The PDK used here is ASAP7 with modified .lib files: the timing, capacitance and power values were changed, while the .lef, .gds and wire RC files are unchanged. All results below are for the modified .lib, and differ from what the original PDK gives.

### config.mk
export PLATFORM = asap7
export DESIGN_NAME = adc_channel_sequencer
export DESIGN_NICKNAME = d
export VERILOG_FILES = /design/src/rtl/speed_pkg.sv /design/src/rtl/period_tick_gen.sv /design/src/rtl/adc_channel_sequencer.sv
export SDC_FILE = /design/constraint.sdc
export NUM_CORES = 1
export LEC_CHECK = 0
export BUFFER_PORTS_ARGS = -buffer_cell BUFx2_ASAP7_75t_R
export CAP_MARGIN = 5
export CORE_MARGIN = 1
export CORE_UTILIZATION = 54
export CORNER = TC
export CTS_BUF_LIST = BUFx4_ASAP7_75t_R
export DETAILED_ROUTE_END_ITERATION = 6
export PLACE_DENSITY = 0.79
export SLEW_MARGIN = 0
export SYNTH_ARGS = -nofsm -noshare
export SYNTH_HDL_FRONTEND = slang
export SYNTH_SLANG_ARGS = --single-unit
export TC_NLDM_LIB_FILES = /design/modified/asap7sc7p5t_AO_RVT_TT_nldm_211120.lib /design/modified/asap7sc7p5t_INVBUF_RVT_TT_nldm_220122.lib /design/modified/asap7sc7p5t_OA_RVT_TT_nldm_211120.lib /design/modified/asap7sc7p5t_SIMPLE_RVT_TT_nldm_211120.lib /design/modified/asap7sc7p5t_SEQ_RVT_TT_nldm_220123.lib
### constraint.sdc
# times in ps, capacitances in fF
create_clock -name i_clk -period 320 [get_ports i_clk]
set_input_delay 32 -clock i_clk [delete_from_list [all_inputs] [get_ports i_clk]]
set_output_delay 32 -clock i_clk [all_outputs]
set_load 2 [all_outputs]
### src/rtl/speed_pkg.sv
// Shared types and defaults for the speed controller's ADC sampling path.
package speed_pkg;

  // Conversion sequencer states.
  typedef enum logic [1:0] {
    WAIT_TICK,
    REQ,
    CONV,
    PUBLISH
  } seq_state_e;

  // Sample value meaning "stick centred / no acceleration".
  localparam logic [15:0] NEUTRAL_DATA = 16'h3200;

  // Default sample period and conversion timeout, in clock cycles.
  localparam int DEFAULT_SAMPLE_PERIOD = 10000;
  localparam int DEFAULT_TIMEOUT       = 1023;

endpackage

### src/rtl/period_tick_gen.sv
// Free-running sample-period counter; o_tick marks the last cycle of each period.
module period_tick_gen
  import speed_pkg::*;
#(
  parameter int PERIOD = DEFAULT_SAMPLE_PERIOD
) (
  input  logic i_clk,
  input  logic i_rst,
  output logic o_tick
);

  localparam int CNT_W = (PERIOD > 1) ? $clog2(PERIOD) : 1;
  localparam logic [CNT_W-1:0] LAST = CNT_W'(PERIOD - 1);

  logic [CNT_W-1:0] cnt;

  // Count 0..PERIOD-1 and wrap; only reset ever disturbs the count.
  // NOTE: sequential state is always assigned with <= so every register samples pre-edge values.
  always_ff @(posedge i_clk or posedge i_rst) begin
    if (i_rst) begin
      cnt <= '0;
    end else if (cnt == LAST) begin
      cnt <= '0;
    end else begin
      cnt <= cnt + 1'b1;
    end
  end

  assign o_tick = (cnt == LAST);

endmodule

### src/rtl/adc_channel_sequencer.sv
// Round-robin conversion sequencer sharing one ADC between the speed controller channels.
// One request per sample tick; waits for the result with a timeout, then publishes it.
module adc_channel_sequencer
  import speed_pkg::*;
#(
  parameter int                NUM_CH        = 2,
  parameter int                CH_W          = 1,
  parameter int                DATA_W        = 16,
  parameter int                SAMPLE_PERIOD = DEFAULT_SAMPLE_PERIOD,
  parameter int                TIMEOUT       = DEFAULT_TIMEOUT,
  parameter logic [DATA_W-1:0] NEUTRAL_DATA  = DATA_W'(speed_pkg::NEUTRAL_DATA)
) (
  input  logic              i_clk,
  input  logic              i_rst,
  input  logic              i_enable,
  output logic              o_adc_req,
  output logic [CH_W-1:0]   o_adc_ch,
  input  logic              i_adc_ack,
  input  logic              i_adc_valid,
  input  logic [DATA_W-1:0] i_adc_data,
  output logic [CH_W-1:0]   o_channel,
  output logic [DATA_W-1:0] o_data,
  output logic              o_valid,
  output logic              o_timeout_err,
  output logic              o_overrun,
  output logic              o_busy
);

  localparam int TO_W = (TIMEOUT > 0) ? $clog2(TIMEOUT + 1) : 1;
  localparam logic [TO_W-1:0] TIMEOUT_CNT = TO_W'(TIMEOUT);
  localparam logic [CH_W-1:0] LAST_CH     = CH_W'(NUM_CH - 1);

  seq_state_e        state_q, state_d;
  logic [CH_W-1:0]   cur_ch_q, cur_ch_d;
  logic [TO_W-1:0]   tcnt_q, tcnt_d;
  logic [DATA_W-1:0] cap_q, cap_d;
  logic              req_d;
  logic [CH_W-1:0]   adc_ch_d;
  logic [CH_W-1:0]   channel_d;
  logic [DATA_W-1:0] data_d;
  logic              valid_d, err_d, overrun_d, busy_d;
  logic              tick;

  function automatic logic [CH_W-1:0] next_ch(input logic [CH_W-1:0] ch);
    return (ch == LAST_CH) ? '0 : ch + CH_W'(1);
  endfunction

  period_tick_gen #(
    .PERIOD (SAMPLE_PERIOD)
  ) u_tick (
    .i_clk  (i_clk),
    .i_rst  (i_rst),
    .o_tick (tick)
  );

  // Next-state and next-output decode for the sequencer.
  // NOTE: every signal gets a default before the case so no path leaves one unassigned (no latches).
  always_comb begin
    state_d   = state_q;
    cur_ch_d  = cur_ch_q;
    tcnt_d    = tcnt_q;
    cap_d     = cap_q;
    req_d     = o_adc_req;
    adc_ch_d  = o_adc_ch;
    channel_d = o_channel;
    data_d    = o_data;
    valid_d   = 1'b0;
    err_d     = 1'b0;
    overrun_d = tick && (state_q != WAIT_TICK);

    case (state_q)
      WAIT_TICK: begin
        if (tick && i_enable) begin
          state_d  = REQ;
          req_d    = 1'b1;
          adc_ch_d = cur_ch_q;
        end
      end
      REQ: begin
        if (i_adc_ack) begin
          state_d = CONV;
          req_d   = 1'b0;
          tcnt_d  = '0;
        end
      end
      CONV: begin
        if (i_adc_valid) begin
          cap_d   = i_adc_data;
          state_d = PUBLISH;
        end else if (tcnt_q == TIMEOUT_CNT) begin
          err_d    = 1'b1;
          cur_ch_d = next_ch(cur_ch_q);
          state_d  = WAIT_TICK;
        end else begin
          tcnt_d = tcnt_q + TO_W'(1);
        end
      end
      PUBLISH: begin
        data_d    = cap_q;
        channel_d = cur_ch_q;
        valid_d   = 1'b1;
        cur_ch_d  = next_ch(cur_ch_q);
        state_d   = WAIT_TICK;
      end
      default: state_d = WAIT_TICK;
    endcase

    busy_d = (state_d == REQ) || (state_d == CONV);
  end

  // State, counters and all outputs registered; reset abandons any conversion in flight.
  always_ff @(posedge i_clk or posedge i_rst) begin
    if (i_rst) begin
      state_q       <= WAIT_TICK;
      cur_ch_q      <= '0;
      tcnt_q        <= '0;
      cap_q         <= '0;
      o_adc_req     <= 1'b0;
      o_adc_ch      <= '0;
      o_channel     <= '0;
      o_data        <= NEUTRAL_DATA;
      o_valid       <= 1'b0;
      o_timeout_err <= 1'b0;
      o_overrun     <= 1'b0;
      o_busy        <= 1'b0;
    end else begin
      state_q       <= state_d;
      cur_ch_q      <= cur_ch_d;
      tcnt_q        <= tcnt_d;
      cap_q         <= cap_d;
      o_adc_req     <= req_d;
      o_adc_ch      <= adc_ch_d;
      o_channel     <= channel_d;
      o_data        <= data_d;
      o_valid       <= valid_d;
      o_timeout_err <= err_d;
      o_overrun     <= overrun_d;
      o_busy        <= busy_d;
    end
  end

endmodule

### asap7_excerpts/config.mk
# Some lines of asap7/config.mk
# The design's config.mk overrides what is set with ?=.
export DONT_USE_CELLS          = *x1p*_ASAP7* *xp*_ASAP7*
export DONT_USE_CELLS          += SDF* ICG*
export MIN_ROUTING_LAYER       ?= M2
export MIN_CLK_ROUTING_LAYER   ?= M4
export MAX_ROUTING_LAYER       ?= M7
### asap7_excerpts/tech.lef
# Some lines of asap7/lef/asap7_tech_1x_201209.lef
LAYER M1
  TYPE ROUTING ;
  DIRECTION VERTICAL ;
  PITCH 0.036 ;
  WIDTH 0.018 ;
END M1
LAYER M2
  TYPE ROUTING ;
  DIRECTION HORIZONTAL ;
  WIDTH 0.018 ;
  PITCH 0.045 0.036 ;
END M2
LAYER M3
  TYPE ROUTING ;
  DIRECTION VERTICAL ;
  PITCH 0.036 ;
  WIDTH 0.018 ;
END M3
LAYER M4
  TYPE ROUTING ;
  DIRECTION HORIZONTAL ;
  PITCH 0.048 ;
  WIDTH 0.024 ;
END M4
LAYER M5
  TYPE ROUTING ;
  DIRECTION VERTICAL ;
  PITCH 0.048 ;
  WIDTH 0.024 ;
END M5
LAYER M6
  TYPE ROUTING ;
  DIRECTION HORIZONTAL ;
  PITCH 0.064 ;
  WIDTH 0.032 ;
END M6
LAYER M7
  TYPE ROUTING ;
  DIRECTION VERTICAL ;
  PITCH 0.064 ;
  WIDTH 0.032 ;
  TYPE ROUTING ;
  DIRECTION VERTICAL ;
END M7
# Some lines of asap7/lef/asap7sc7p5t_28_R_1x_220121a.lef
SITE asap7sc7p5t
  CLASS CORE ;
  SIZE 0.054 BY 0.270 ;
END asap7sc7p5t
### asap7_excerpts/setRC.tcl
# Some lines of asap7/setRC.tcl
# Resistance in kohm and capacitance in fF, per um of wire. Final timing uses extracted values instead.
set_layer_rc -layer M2 -resistance 4.62311E-02 -capacitance 1.84542E-01
set_layer_rc -layer M3 -resistance 3.63251E-02 -capacitance 1.53955E-01
set_layer_rc -layer M4 -resistance 2.03083E-02 -capacitance 1.89434E-01
set_layer_rc -layer M5 -resistance 1.93005E-02 -capacitance 1.71593E-01
set_layer_rc -layer M6 -resistance 1.18619E-02 -capacitance 1.76146E-01
set_layer_rc -layer M7 -resistance 1.25311E-02 -capacitance 1.47030E-01
set_wire_rc -signal -resistance 3.23151E-02 -capacitance 1.73323E-01
set_wire_rc -clock -resistance 5.13971E-02 -capacitance 1.44549E-01
### asap7_excerpts/modified/cells.lib
/* modified .lib (not the original values) */
/* An excerpt, not the whole library; the values are the modified ones that the flow read. Cells:
   for some kinds of gate, the type with the most instances after synthesis of the first run. It
   also covers part of the worst setup path after layout of the first run. Some of that path's arcs
   have their delay table, with only the index points near the path's slews and loads. Where several
   tables fit an arc's edges, the slowest sets its delay; tables that set no delay on this path are
   left out. Further tables are examples, with their first few index points only. All files have the
   units and conditions of the first. Everything else is left out. */
/* /design/modified/asap7sc7p5t_AO_RVT_TT_nldm_211120.lib (modified) */
library (asap7sc7p5t_AO_RVT_TT_nldm_211120) {
  delay_model : table_lookup;
  capacitive_load_unit (1,ff);
  leakage_power_unit : "1pW";
  time_unit : "1ps";
  voltage_unit : "1V";
  input_threshold_pct_fall : 50;
  input_threshold_pct_rise : 50;
  nom_voltage : 0.7;
  output_threshold_pct_fall : 50;
  output_threshold_pct_rise : 50;
  slew_lower_threshold_pct_fall : 10;
  slew_lower_threshold_pct_rise : 10;
  slew_upper_threshold_pct_fall : 90;
  slew_upper_threshold_pct_rise : 90;
  lu_table_template (delay_template_7x7_x1) {
    variable_1 : input_net_transition;
    variable_2 : total_output_net_capacitance;
  }
  cell (AOI21x1_ASAP7_75t_R) {
    area : 0.11664;
    leakage_power () {
      value : 81.2538;
    }
    pin (Y) {
      direction : output;
      function : "(!A1 * !B) + (!A2 * !B)";
      timing () {
        related_pin : "A1";
        timing_sense : negative_unate;
        timing_type : combinational;
        cell_rise (delay_template_7x7_x1) {
          index_1 ("5, 10, 20");
          index_2 ("0.36, 0.72");
          values ( \
            "5.51007, 6.54053", \
            "6.35113, 7.37181", \
            "7.60604, 8.83475" \
          );
        }
      }
    }
    pin (A1) {
      direction : input;
      capacitance : 1.4129;
    }
    pin (A2) {
      direction : input;
      capacitance : 1.22338;
    }
    pin (B) {
      direction : input;
      capacitance : 1.44065;
    }
  }
}
/* /design/modified/asap7sc7p5t_INVBUF_RVT_TT_nldm_220122.lib (modified) */
library (asap7sc7p5t_INVBUF_RVT_TT_nldm_211120) {
  lu_table_template (delay_template_7x7_x1) {
    variable_1 : input_net_transition;
    variable_2 : total_output_net_capacitance;
  }
  cell (BUFx2_ASAP7_75t_R) {
    area : 0.0729;
    leakage_power () {
      value : 58.6632;
    }
    pin (Y) {
      direction : output;
      function : "A";
      timing () {
        related_pin : "A";
        timing_sense : positive_unate;
        timing_type : combinational;
        cell_rise (delay_template_7x7_x1) {
          index_1 ("5, 10, 20");
          index_2 ("1.44, 2.88");
          values ( \
            "12.8543, 15.371", \
            "14.2036, 16.6675", \
            "16.6558, 19.1363" \
          );
        }
      }
    }
    pin (A) {
      direction : input;
      capacitance : 0.512908;
    }
  }
  cell (INVx1_ASAP7_75t_R) {
    area : 0.04374;
    leakage_power () {
      value : 35.8112;
    }
    pin (Y) {
      direction : output;
      function : "!A";
      timing () {
        related_pin : "A";
        timing_sense : negative_unate;
        timing_type : combinational;
        cell_rise (delay_template_7x7_x1) {
          index_1 ("5, 10");
          index_2 ("0.72, 1.44, 2.88");
          values ( \
            "4.55872, 6.49523, 10.2798", \
            "5.74158, 7.66649, 11.4265" \
          );
        }
      }
    }
    pin (A) {
      direction : input;
      capacitance : 0.613729;
    }
  }
}
/* /design/modified/asap7sc7p5t_OA_RVT_TT_nldm_211120.lib (modified) */
library (asap7sc7p5t_OA_RVT_TT_nldm_211120) {
  lu_table_template (delay_template_7x7_x1) {
    variable_1 : input_net_transition;
    variable_2 : total_output_net_capacitance;
  }
  power_lut_template (power_template_7x7_x1) {
    variable_1 : input_transition_time;
    variable_2 : total_output_net_capacitance;
  }
  cell (OA21x2_ASAP7_75t_R) {
    area : 0.10206;
    leakage_power () {
      value : 124.475;
    }
    pin (Y) {
      direction : output;
      function : "(A1 * B) + (A2 * B)";
      timing () {
        related_pin : "A1";
        timing_sense : positive_unate;
        timing_type : combinational;
        cell_rise (delay_template_7x7_x1) {
          index_1 ("5, 10, 20");
          index_2 ("1.44, 2.88");
          values ( \
            "20.4039, 23.9713", \
            "21.8751, 25.4401", \
            "25.0772, 28.5881" \
          );
        }
      }
      internal_power () {
        related_pin : "B";
        when : "(!A1 * A2)";
        rise_power (power_template_7x7_x1) {
          index_1 ("5, 10, 20");
          index_2 ("1.44, 2.88");
          values ( \
            "0.171632, 0.179926", \
            "0.167973, 0.176017", \
            "0.163838, 0.167562" \
          );
        }
      }
    }
    pin (A1) {
      direction : input;
      capacitance : 0.721089;
    }
    pin (A2) {
      direction : input;
      capacitance : 0.760358;
    }
    pin (B) {
      direction : input;
      capacitance : 0.74445;
    }
  }
}
/* /design/modified/asap7sc7p5t_SIMPLE_RVT_TT_nldm_211120.lib (modified) */
library (asap7sc7p5t_SIMPLE_RVT_TT_nldm_211120) {
  lu_table_template (delay_template_7x7_x1) {
    variable_1 : input_net_transition;
    variable_2 : total_output_net_capacitance;
  }
  power_lut_template (power_template_7x7_x1) {
    variable_1 : input_transition_time;
    variable_2 : total_output_net_capacitance;
  }
  cell (AND4x1_ASAP7_75t_R) {
    area : 0.10206;
    leakage_power () {
      value : 46.0639;
    }
    pin (Y) {
      direction : output;
      function : "(A * B * C * D)";
      timing () {
        related_pin : "A";
        timing_sense : positive_unate;
        timing_type : combinational;
        cell_rise (delay_template_7x7_x1) {
          index_1 ("5, 10, 20");
          index_2 ("0.72, 1.44, 2.88");
          values ( \
            "19.548, 22.6098, 27.7911", \
            "20.3858, 23.4738, 28.6169", \
            "22.3254, 25.384, 30.5476" \
          );
        }
      }
    }
    pin (A) {
      direction : input;
      capacitance : 0.755167;
    }
    pin (B) {
      direction : input;
      capacitance : 0.701702;
    }
    pin (C) {
      direction : input;
      capacitance : 0.697616;
    }
    pin (D) {
      direction : input;
      capacitance : 0.721079;
    }
  }
  cell (NAND2x1_ASAP7_75t_R) {
    area : 0.08748;
    leakage_power () {
      value : 68.4266;
    }
    pin (Y) {
      direction : output;
      function : "(!A) + (!B)";
      timing () {
        related_pin : "A";
        timing_sense : negative_unate;
        timing_type : combinational;
        cell_rise (delay_template_7x7_x1) {
          index_1 ("5, 10, 20");
          index_2 ("0.72, 1.44");
          values ( \
            "9.23562, 11.8738", \
            "10.7623, 13.4871", \
            "14.0181, 16.6915" \
          );
        }
      }
      internal_power () {
        related_pin : "B";
        rise_power (power_template_7x7_x1) {
          index_1 ("5, 10, 20");
          index_2 ("0.72, 1.44, 2.88");
          values ( \
            "0.252064, 0.26209, 0.270212", \
            "0.242147, 0.250003, 0.25909", \
            "0.232337, 0.238315, 0.247369" \
          );
        }
      }
    }
    pin (A) {
      direction : input;
      capacitance : 1.13871;
    }
    pin (B) {
      direction : input;
      capacitance : 1.13888;
    }
  }
  cell (NOR2x1_ASAP7_75t_R) {
    area : 0.08748;
    leakage_power () {
      value : 37.7489;
    }
    pin (Y) {
      direction : output;
      function : "(!A * !B)";
      timing () {
        related_pin : "A";
        timing_sense : negative_unate;
        timing_type : combinational;
        cell_rise (delay_template_7x7_x1) {
          index_1 ("5, 10, 20");
          index_2 ("0.72, 1.44, 2.88");
          values ( \
            "9.02126, 11.7484, 17.1208", \
            "10.4828, 13.2314, 18.6318", \
            "12.8032, 15.8618, 21.2911" \
          );
        }
      }
    }
    pin (A) {
      direction : input;
      capacitance : 0.961306;
    }
    pin (B) {
      direction : input;
      capacitance : 0.976493;
    }
  }
  cell (OR2x6_ASAP7_75t_R) {
    area : 0.17496;
    pin (Y) {
      direction : output;
      function : "(A) + (B)";
      timing () {
        related_pin : "B";
        timing_sense : positive_unate;
        timing_type : combinational;
        cell_fall (delay_template_7x7_x1) {
          index_1 ("20, 40, 80");
          index_2 ("2.88, 5.76");
          values ( \
            "31.2214, 34.2062", \
            "36.3935, 39.3912", \
            "44.2666, 47.4329" \
          );
        }
      }
    }
    pin (A) {
      direction : input;
      capacitance : 1.23028;
    }
    pin (B) {
      direction : input;
      capacitance : 1.21353;
    }
  }
  cell (OR3x1_ASAP7_75t_R) {
    area : 0.08748;
    leakage_power () {
      value : 47.4175;
    }
    pin (Y) {
      direction : output;
      function : "(A) + (B) + (C)";
      timing () {
        related_pin : "C";
        timing_sense : positive_unate;
        timing_type : combinational;
        cell_fall (delay_template_7x7_x1) {
          index_1 ("5, 10, 20, 40");
          index_2 ("0.72, 1.44, 2.88");
          values ( \
            "29.3586, 33.1125, 39.3512", \
            "30.5277, 34.3043, 40.5521", \
            "32.7206, 36.492, 42.7139", \
            "36.5929, 40.4015, 46.6664" \
          );
        }
      }
    }
    pin (A) {
      direction : input;
      capacitance : 0.715726;
    }
    pin (B) {
      direction : input;
      capacitance : 0.669205;
    }
    pin (C) {
      direction : input;
      capacitance : 0.669551;
    }
  }
  cell (OR5x1_ASAP7_75t_R) {
    area : 0.11664;
    pin (Y) {
      direction : output;
      function : "(A) + (B) + (C) + (D) + (E)";
      timing () {
        related_pin : "B";
        timing_sense : positive_unate;
        timing_type : combinational;
        cell_fall (delay_template_7x7_x1) {
          index_1 ("20, 40, 80");
          index_2 ("0.72, 1.44, 2.88");
          values ( \
            "45.6407, 50.4158, 58.026", \
            "50.2491, 54.9577, 62.5616", \
            "58.3644, 63.2775, 71.1689" \
          );
        }
      }
      timing () {
        related_pin : "E";
        timing_sense : positive_unate;
        timing_type : combinational;
        cell_fall (delay_template_7x7_x1) {
          index_1 ("20, 40, 80");
          index_2 ("2.88, 5.76, 11.52");
          values ( \
            "63.2318, 75.6841, 97.242", \
            "66.6275, 79.0782, 100.628", \
            "71.9119, 84.4771, 106.115" \
          );
        }
      }
    }
    pin (A) {
      direction : input;
      capacitance : 0.62516;
    }
    pin (B) {
      direction : input;
      capacitance : 0.568297;
    }
    pin (C) {
      direction : input;
      capacitance : 0.566287;
    }
    pin (D) {
      direction : input;
      capacitance : 0.56705;
    }
    pin (E) {
      direction : input;
      capacitance : 0.612192;
    }
  }
  cell (TIEHIx1_ASAP7_75t_R) {
    area : 0.04374;
    leakage_power () {
      value : 0.780381;
    }
    pin (H) {
      direction : output;
      function : "1";
    }
  }
  cell (XOR2x2_ASAP7_75t_R) {
    area : 0.16038;
    leakage_power () {
      value : 102.897;
    }
    pin (Y) {
      direction : output;
      function : "(A * !B) + (!A * B)";
      timing () {
        related_pin : "B";
        timing_sense : negative_unate;
        timing_type : combinational;
        when : "A";
        cell_rise (delay_template_7x7_x1) {
          index_1 ("10, 20, 40");
          index_2 ("1.44, 2.88");
          values ( \
            "21.9359, 24.3619", \
            "24.1532, 26.5789", \
            "27.914, 30.3818" \
          );
        }
      }
    }
    pin (A) {
      direction : input;
      capacitance : 0.985296;
    }
    pin (B) {
      direction : input;
      capacitance : 1.04007;
    }
  }
}
/* /design/modified/asap7sc7p5t_SEQ_RVT_TT_nldm_220123.lib (modified) */
library (asap7sc7p5t_SEQ_RVT_TT_nldm_220123) {
  lu_table_template (delay_template_7x7) {
    variable_1 : input_net_transition;
    variable_2 : total_output_net_capacitance;
  }
  power_lut_template (passive_power_template_7x1) {
    variable_1 : input_transition_time;
  }
  cell (DFFASRHQNx1_ASAP7_75t_R) {
    area : 0.37908;
    leakage_power () {
      value : 155.82;
    }
    pin (QN) {
      direction : output;
      function : "IQN";
      timing () {
        related_pin : "CLK";
        timing_sense : non_unate;
        timing_type : rising_edge;
        cell_fall (delay_template_7x7) {
          index_1 ("10, 20");
          index_2 ("2.88, 5.76");
          values ( \
            "56.5352, 67.5471", \
            "59.2911, 70.3049" \
          );
        }
      }
    }
    pin (CLK) {
      direction : input;
      capacitance : 0.435125;
      internal_power () {
        when : "(!D * !RESETN * !SETN * !QN)";
        rise_power (passive_power_template_7x1) {
          index_1 ("5, 10");
          values ( \
            "0.371149, 0.36711" \
          );
        }
      }
    }
    pin (D) {
      direction : input;
      capacitance : 0.527978;
    }
    pin (RESETN) {
      direction : input;
      capacitance : 0.695403;
    }
    pin (SETN) {
      direction : input;
      capacitance : 1.01468;
    }
    ff (IQN,IQNN) {
      clear : "!SETN";
      clocked_on : "CLK";
      next_state : "!D";
      preset : "!RESETN";
    }
  }
}
Results with the modified .lib:
# == Cells and area after synthesis of the first run, for the excerpt's cell types ==
# synth_cells_by_type
cell,n,total_area_um2
DFFASRHQNx1,66,25.019
NAND2x1,44,3.849
INVx1,39,1.706
OA21x2,34,3.470
BUFx2,17,1.239
OR3x1,14,1.225
AND4x1,9,0.919
OR5x1,7,0.816
XOR2x2,6,0.962
NOR2x1,5,0.437
AOI21x1,3,0.350
OR2x6,1,0.175
TIEHIx1,1,0.044
types not in the excerpt (12),48,5.511
total,294,45.723

# == Cell delays on the worst setup path of the routed design of the first run ==
# With extracted wires. A load is pins plus wire; the timer also models wire resistance, so a delay can differ from the table's value at that load.
# layout_launch
kind,reg2reg
launch_clk_at_ps,44.1
# layout_arcs
cell,pins,edges,wire_delay_in_ps,input_transition_ps,load_fF,cell_delay_ps
DFFASRHQNx1,CLK to QN,rise to fall,0.0,15.4,4.64,64.6
OR5x1,B to Y,fall to fall,0.4,42.8,1.48,55.7
OR5x1,E to Y,fall to fall,0.1,23.3,4.11,68.9
OR2x6,B to Y,fall to fall,0.5,44.0,4.05,38.3
OR3x1,C to Y,fall to fall,0.3,13.9,2.07,37.7
XOR2x2,B to Y,fall to rise,0.4,23.4,0.56,23.3
# layout_path_end
t_arrival_ps,334.3
t_required_ps,350.3
setup_slack_ps,16.0

Results with the modified .lib:
==> out/results.ini, run 1 <==
[route]
via_count=2937
ant_nets=0
routed_wl_um=735
drc=0
post_drt_wl_per_cell_um=1.54
drt-initial-drc-count=97
viasPerCell=6.16
firstDrtPassIters=4

[setup_path]
required_ps=350
cp_num_buf_inv=0
crit_top_cell=OR5x1
critPathSlowestCell=OR5x1
cpPeakStageDelay_ps=69
start_kind=register
crit_path_end_kind=register
cp.arrival_ps=334
r2r-start=u_tick.cnt[1]
path_max_fanout=5
crit_start=u_tick.cnt[1]
critPathKind=reg2reg
crit_family=simple AND/OR/NAND/NOR gates
crit_chain=OR5x1, OR5x1, OR2x6, OR3x1, XOR2x2

[placement]
port_buffers=43
place_area_um2=53.3
dpl.hpwl_um=514
gp_congestion=0.514

[timing]
hold-worst-slack_ps=7.53
fmax_mhz=3290
tightest_slew_ps=122
fin_crit_sh_pct=95.0
skew_ps=3.02
relSlewSlack_pct=61.9
hold_viol_final=0
setup_viol=0
min_period_ps=304
grt_setup_unrepaired=false
slew_viol_final=0
fin_tns_setup_ps=0

[cts]
cts_max_level=3
cts_setup_buffers=0
cts_tree=done
clock_sink_count=66
clkSlewWorstSetupHoldPaths_ps=17
ctsHoldBuffers=0
clock_latency_ps=45
clk_path_buf_depth=2
cts_buffers=9
ctsResizeCount=0
root_buffer=BUFx4

[logic_synthesis]
synthTopCellsByCount=DFFASRHQNx1, NAND2x1, INVx1
synth.top_cell.area_share_pct=54.7
synthTopCellsByArea=DFFASRHQNx1, NAND2x1, OA21x2
ys_ff_latch=66
synthesis.area_um2=45.7
syn_avg_cell_area_um2=0.156
synth_cells=294
yosysSeqAreaShare_pct=54.7
yosys.area.top_type=DFFASRHQNx1
synth_cell_types=25
synthArstFlopShare_pct=100
ys_warn_count=1
yosysMostFrequentCell=DFFASRHQNx1
ys.flop_type=DFFASRHQNx1

[pwr]
ir_drop_uv=5880
p_leak_nw=20.6
p_per_area_mw_per_mm2=19200

[final_layout]
fin_nets=427
final_layout_size_suffix_gt1_share_pct=30.7
area_growth_syn_to_layout_pct=19.7
multi_input_area_um2=17.5
n_antenna_cell=0
final_cell_area_um2=54.7
fillerInstances=440
seq_area_um2=25.0

[floorplanning]
die-area_um2=125
die_width_um=11.2
placementRows=33
dieHeight_um=11.2
initial_utilization_pct=56.2
io_pins=44
core_area_um2=81.3

[global_route]
grt_max_degree=47
grt_overflow=0
grt.total_usage_pct=7.73
grt_pass1_wl_um=1250
grt_pass1_vias=2763

[min_path]
hold_path_startpoint=i_adc_data[2]
min_path_type=in2reg

[job]
cap_violations=0

[outcome]
outcome=finished, final reports clean

[report_power, final]
group          switching, mW  internal (mW)
Sequential            0.0550          0.450
Combinational          0.195          0.193
Clock                 0.0843         0.0741
[final timing paths]
check,endpoint,slack [ps],cells after the start
min in group asynchronous,o_data[0],13,2
max in group asynchronous,o_data[8],233,3
hold / removal,cap_q[2],8,2
setup reg to reg,u_tick.cnt[12],16,5
hold reg to reg,o_adc_req,51,1
setup / recovery,u_tick.cnt[12],16,5
[per-stage QoR]
step                power (mW)  instances  utilization, %  setup WS (ps)
floorplan                0.836        359               -           11.8
finish                    1.05        477            67.3           16.0
CTS                       1.06        477            67.3           18.3
detailed placement       0.902        461            65.6           20.5
global route              1.09        477            67.3           11.2
global placement         0.896        461            65.6           25.1
[cells by family after synthesis]
logic type	share of synthesized area, %
xor gates and xnor gates	3.16
other	0.0957
DFF	54.7
and+or+nand+nor	21.2
AOI/OAI and AO/OA	13.8
buffers and inverters	7.02
[area by class of cell]
cell class                      instances  area share [%]
Clock buffer                           10            1.86
Clock inverter                          6           0.719
Inverter                               39            3.12
Multi-Input combinational cell        168            31.9
Sequential cell                        66            45.7
Tap cell                               66            3.52
Tie cell                               66            5.27
Timing Repair Buffer                   56            7.91
[cells in the final DEF, fill, tap and decap left out, types with 2 or more instances in the layout]
cell / n
AOI21x1: 3
BUFx3: 12
TIEHIx1: 66
INVx2: 3
BUFx2: 43
OAI22x1: 7
XOR2x2: 6
INVx1: 40
AND3x1: 6
AND4x1: 9
XNOR2x2: 3
OR2x2: 2
NAND2x1: 44
INVx4: 2
DFFASRHQNx1: 66
OR4x1: 4
NOR2x1: 5
BUFx4: 10
OA21x2: 34
AO21x1: 2
NAND3x1: 2
OAI21x1: 9
AND2x2: 8
OR3x1: 14
OR5x1: 7
[worst register-to-register path: stages (launching register included)]
cell and delay [ps]:
DFFASRHQNx1 65, OR5x1 56, OR5x1 69, OR2x6 39, OR3x1 38, XOR2x2 24
[flip-flops by register name, indices dropped and copies added, names as in the netlist]
register	cells
state_q	2
o_data	16
o_channel	1
u_tick.cnt	14
o_busy	1
tcnt_q	10
o_overrun	1
o_valid	1
o_adc_req	1
o_timeout_err	1
cap_q	16
o_adc_ch	1
cur_ch_q	1
[routing by layer]
layer	track usage, %	up-vias	wire (um)
M4	2.34	28	80
M1	-	1117	-
M2	18.0	1611	274
M5	2.80	0	27
M6	0	0	0
M3	15.0	181	354
M7	0	-	0
Power figures use the tool's default switching activity.
==> run 2: changes to the inputs <==
- ABC_AREA: unset -> 1
Results with the modified .lib:
==> out/results.ini, run 2 <==
[timing]
relSlewSlack_pct=51.7  ; -10 points
fin_tns_setup_ps=0  ; unchanged
setup_viol=0  ; unchanged
min_period_ps=250  ; -53.6 ps
tightest_slew_ps=154  ; +32.6 ps
slew_viol_final=0  ; unchanged
finalWorstSetupSlack_ps=69.6  ; +53.6 ps
hold-worst-slack_ps=2.24  ; -5.29 ps
hold_viol_final=0  ; unchanged
fin_crit_sh_pct=78.3  ; -17 points
grt_setup_unrepaired=false
skew_ps=2.88  ; -0.137 ps
fmax_mhz=3990  ; +21%

[floorplanning]
die_width_um=11.3  ; +1.3%
placementRows=34  ; +3.0%
die-area_um2=129  ; +2.5%
initial_utilization_pct=55.3  ; -0.95 points
dieHeight_um=11.3  ; +1.3%
core_area_um2=85.3  ; +4.9%
io_pins=44  ; unchanged

[logic_synthesis]
synth_compound_area_share_pct=15.6  ; +1.8 points
synth.top_cell.area_share_pct=53.1  ; -1.6 points
synthArstFlopShare_pct=100  ; unchanged
yosys.area.top_type=DFFASRHQNx1
synthAdderAreaFrac_pct=0  ; unchanged
synth-simple-area-share_pct=20.4  ; -0.88 points
synthesis.area_um2=47.1  ; +3.1%
synthTopCellsByArea=DFFASRHQNx1, NOR2x1, AOI21x1
ys.flop_type=DFFASRHQNx1
synth_cell_types=26  ; +4.0%
ys_warn_count=1  ; unchanged
synth_cells=316  ; +7.5%
synth-xor-area-share_pct=3.06  ; -0.095 points
synth_comb_area_leader=simple AND/OR/NAND/NOR gates
ys_ff_latch=66  ; unchanged
yosysMostFrequentCell=DFFASRHQNx1
synthTopCellsByCount=DFFASRHQNx1, INVx1, NOR2x1
syn_avg_cell_area_um2=0.149  ; -4.1%
yosysSeqAreaShare_pct=53.1  ; -1.6 points

[final_layout]
reg.largest.list=cap_q x16, o_data x16, u_tick.cnt x14
final_cell_area_um2=57.2  ; +4.6%
post-route-util_pct=67.1  ; -0.18 points
seq_area_um2=25.0  ; unchanged
fin_nets=468  ; +9.6%
n_antenna_cell=0  ; unchanged
multi_input_area_um2=18.4  ; +5.4%
final_layout_size_suffix_gt1_share_pct=27.7  ; -3.0 points
area_growth_syn_to_layout_pct=21.4
layout_common_cells=DFFASRHQNx1, TIEHIx1, BUFx2, INVx1, NOR2x1
fillerInstances=438  ; -0.45%

[route]
via_count=2939  ; +0.068%
drc=0  ; unchanged
viasPerCell=5.65  ; -8.2%
post_drt_wl_per_cell_um=1.38  ; -11%
firstDrtPassIters=3  ; -1
routed_wl_um=716  ; -2.6%
drt-initial-drc-count=84  ; -13%
ant_nets=0  ; unchanged

[cts]
clock_sink_count=66  ; unchanged
cts_max_level=3  ; unchanged
cts_tree=done
cts_buffers=9  ; unchanged
clk_path_buf_depth=2  ; unchanged
clock_latency_ps=45  ; about the same
root_buffer=BUFx4
clkSlewWorstSetupHoldPaths_ps=17  ; about the same
cts_setup_buffers=0  ; unchanged

[job]
cap_violations=0  ; unchanged

[global_route]
grt_pass1_vias=2848  ; +3.1%
grt_overflow=0  ; unchanged
grt.total_usage_pct=7.48  ; -0.25 points
grt_pass1_wl_um=1220  ; -1.8%
grt_max_degree=33  ; -30%

[setup_path]
crit_family=simple AND/OR/NAND/NOR gates
cp.arrival_ps=280  ; -54 ps
required_ps=350  ; about the same
crit_chain=NAND2x1, AO31x2, NAND3x2, AND2x4, AOI21x1
cp_num_buf_inv=0  ; unchanged
path_max_fanout=13  ; +8
critPathKind=reg2reg
cpPeakStageDelay_ps=67  ; about the same
critPathSlowestCell=DFFASRHQNx1
crit_path_end_kind=register
start_kind=register

[min_path]
min_path_type=in2reg

[pwr]
p_leak_nw=20.0  ; -3.2%
ir_drop_uv=6590  ; +12%
p_per_area_mw_per_mm2=22000  ; +15%

[placement]
gp_congestion=0.497  ; -3.3%
port_buffers=43  ; unchanged
place_area_um2=54.6  ; +2.4%
dpl.hpwl_um=535  ; +4.0%
dp_slack_ps=75.7  ; +55.3 ps

[outcome]
outcome=finished, final reports clean

## run 2: final cells by class
class                   instances  area share (%)
inverters                      57            4.41
well taps                      68            3.46
clock buffers                   9            1.60
clock inverters                 7           0.942
flip-flops and latches         66            43.7
tie cells                      66            5.04
multi-input cells             181            32.1
repair buffers                 66            8.69
## run 2: repair_timing
action | in CTS | in global routing
hold buffers | 13 | 3
hold endpoints to repair | 13 | 3
resized for setup | 0 | 0
## run 2: final timing paths
path                                      end     startpoint  cells past startpoint  slack [ps]
worst min register to register  u_tick.cnt[0]  u_tick.cnt[0]                      0          49
worst min-delay path            o_timeout_err    i_adc_valid                      3           2
worst max register to register      tcnt_q[7]     state_q[0]                      5          70
max in group asynchronous          o_data[10]          i_rst                      3         225
min in group asynchronous           cap_q[14]          i_rst                      2          22
worst max-delay path                tcnt_q[7]     state_q[0]                      5          70
## run 2: worst reg2reg max path: stages (launching register included)
cell and delay (ps):
DFFASRHQNx1 67, NAND2x1 57, AO31x2 36, NAND3x2 28, AND2x4 34, AOI21x1 13
## run 2: power by group
part / switching (mW) / leakage, nW / internal (mW)
logic: 0.300 / 13.0 / 0.245
registers: 0.0610 / 6.09 / 0.495
clock network: 0.0888 / 0.874 / 0.0715
## run 2: layer usage
layer | vias up | wire [um] | GRT usage, %
M2 | 1573 | 262 | 16.3
M4 | 30 | 71 | 2.70
M1 | 1183 | - | -
M7 | - | 0 | 0
M5 | 0 | 24 | 2.76
M3 | 153 | 357 | 15.1
M6 | 0 | 0 | 0
## run 2: cells by family after synthesis
group,after synthesis
AND/OR/NAND/NOR,101
AO/OA/AOI/OAI,71
buffers and inverters,68
flip-flops,66
XOR/XNOR,9
other,1
## run 2: metrics by stage
| stage | power (mW) | cells |
|---|---|---|
| 3_3_place_gp | 1.10 | 488 |
| 4_1_cts | 1.27 | 517 |
| 5_1_grt | 1.31 | 520 |
| 6_report | 1.26 | 520 |
| 3_5_place_dp | 1.11 | 488 |
| 2_1_floorplan | 1.05 | 381 |
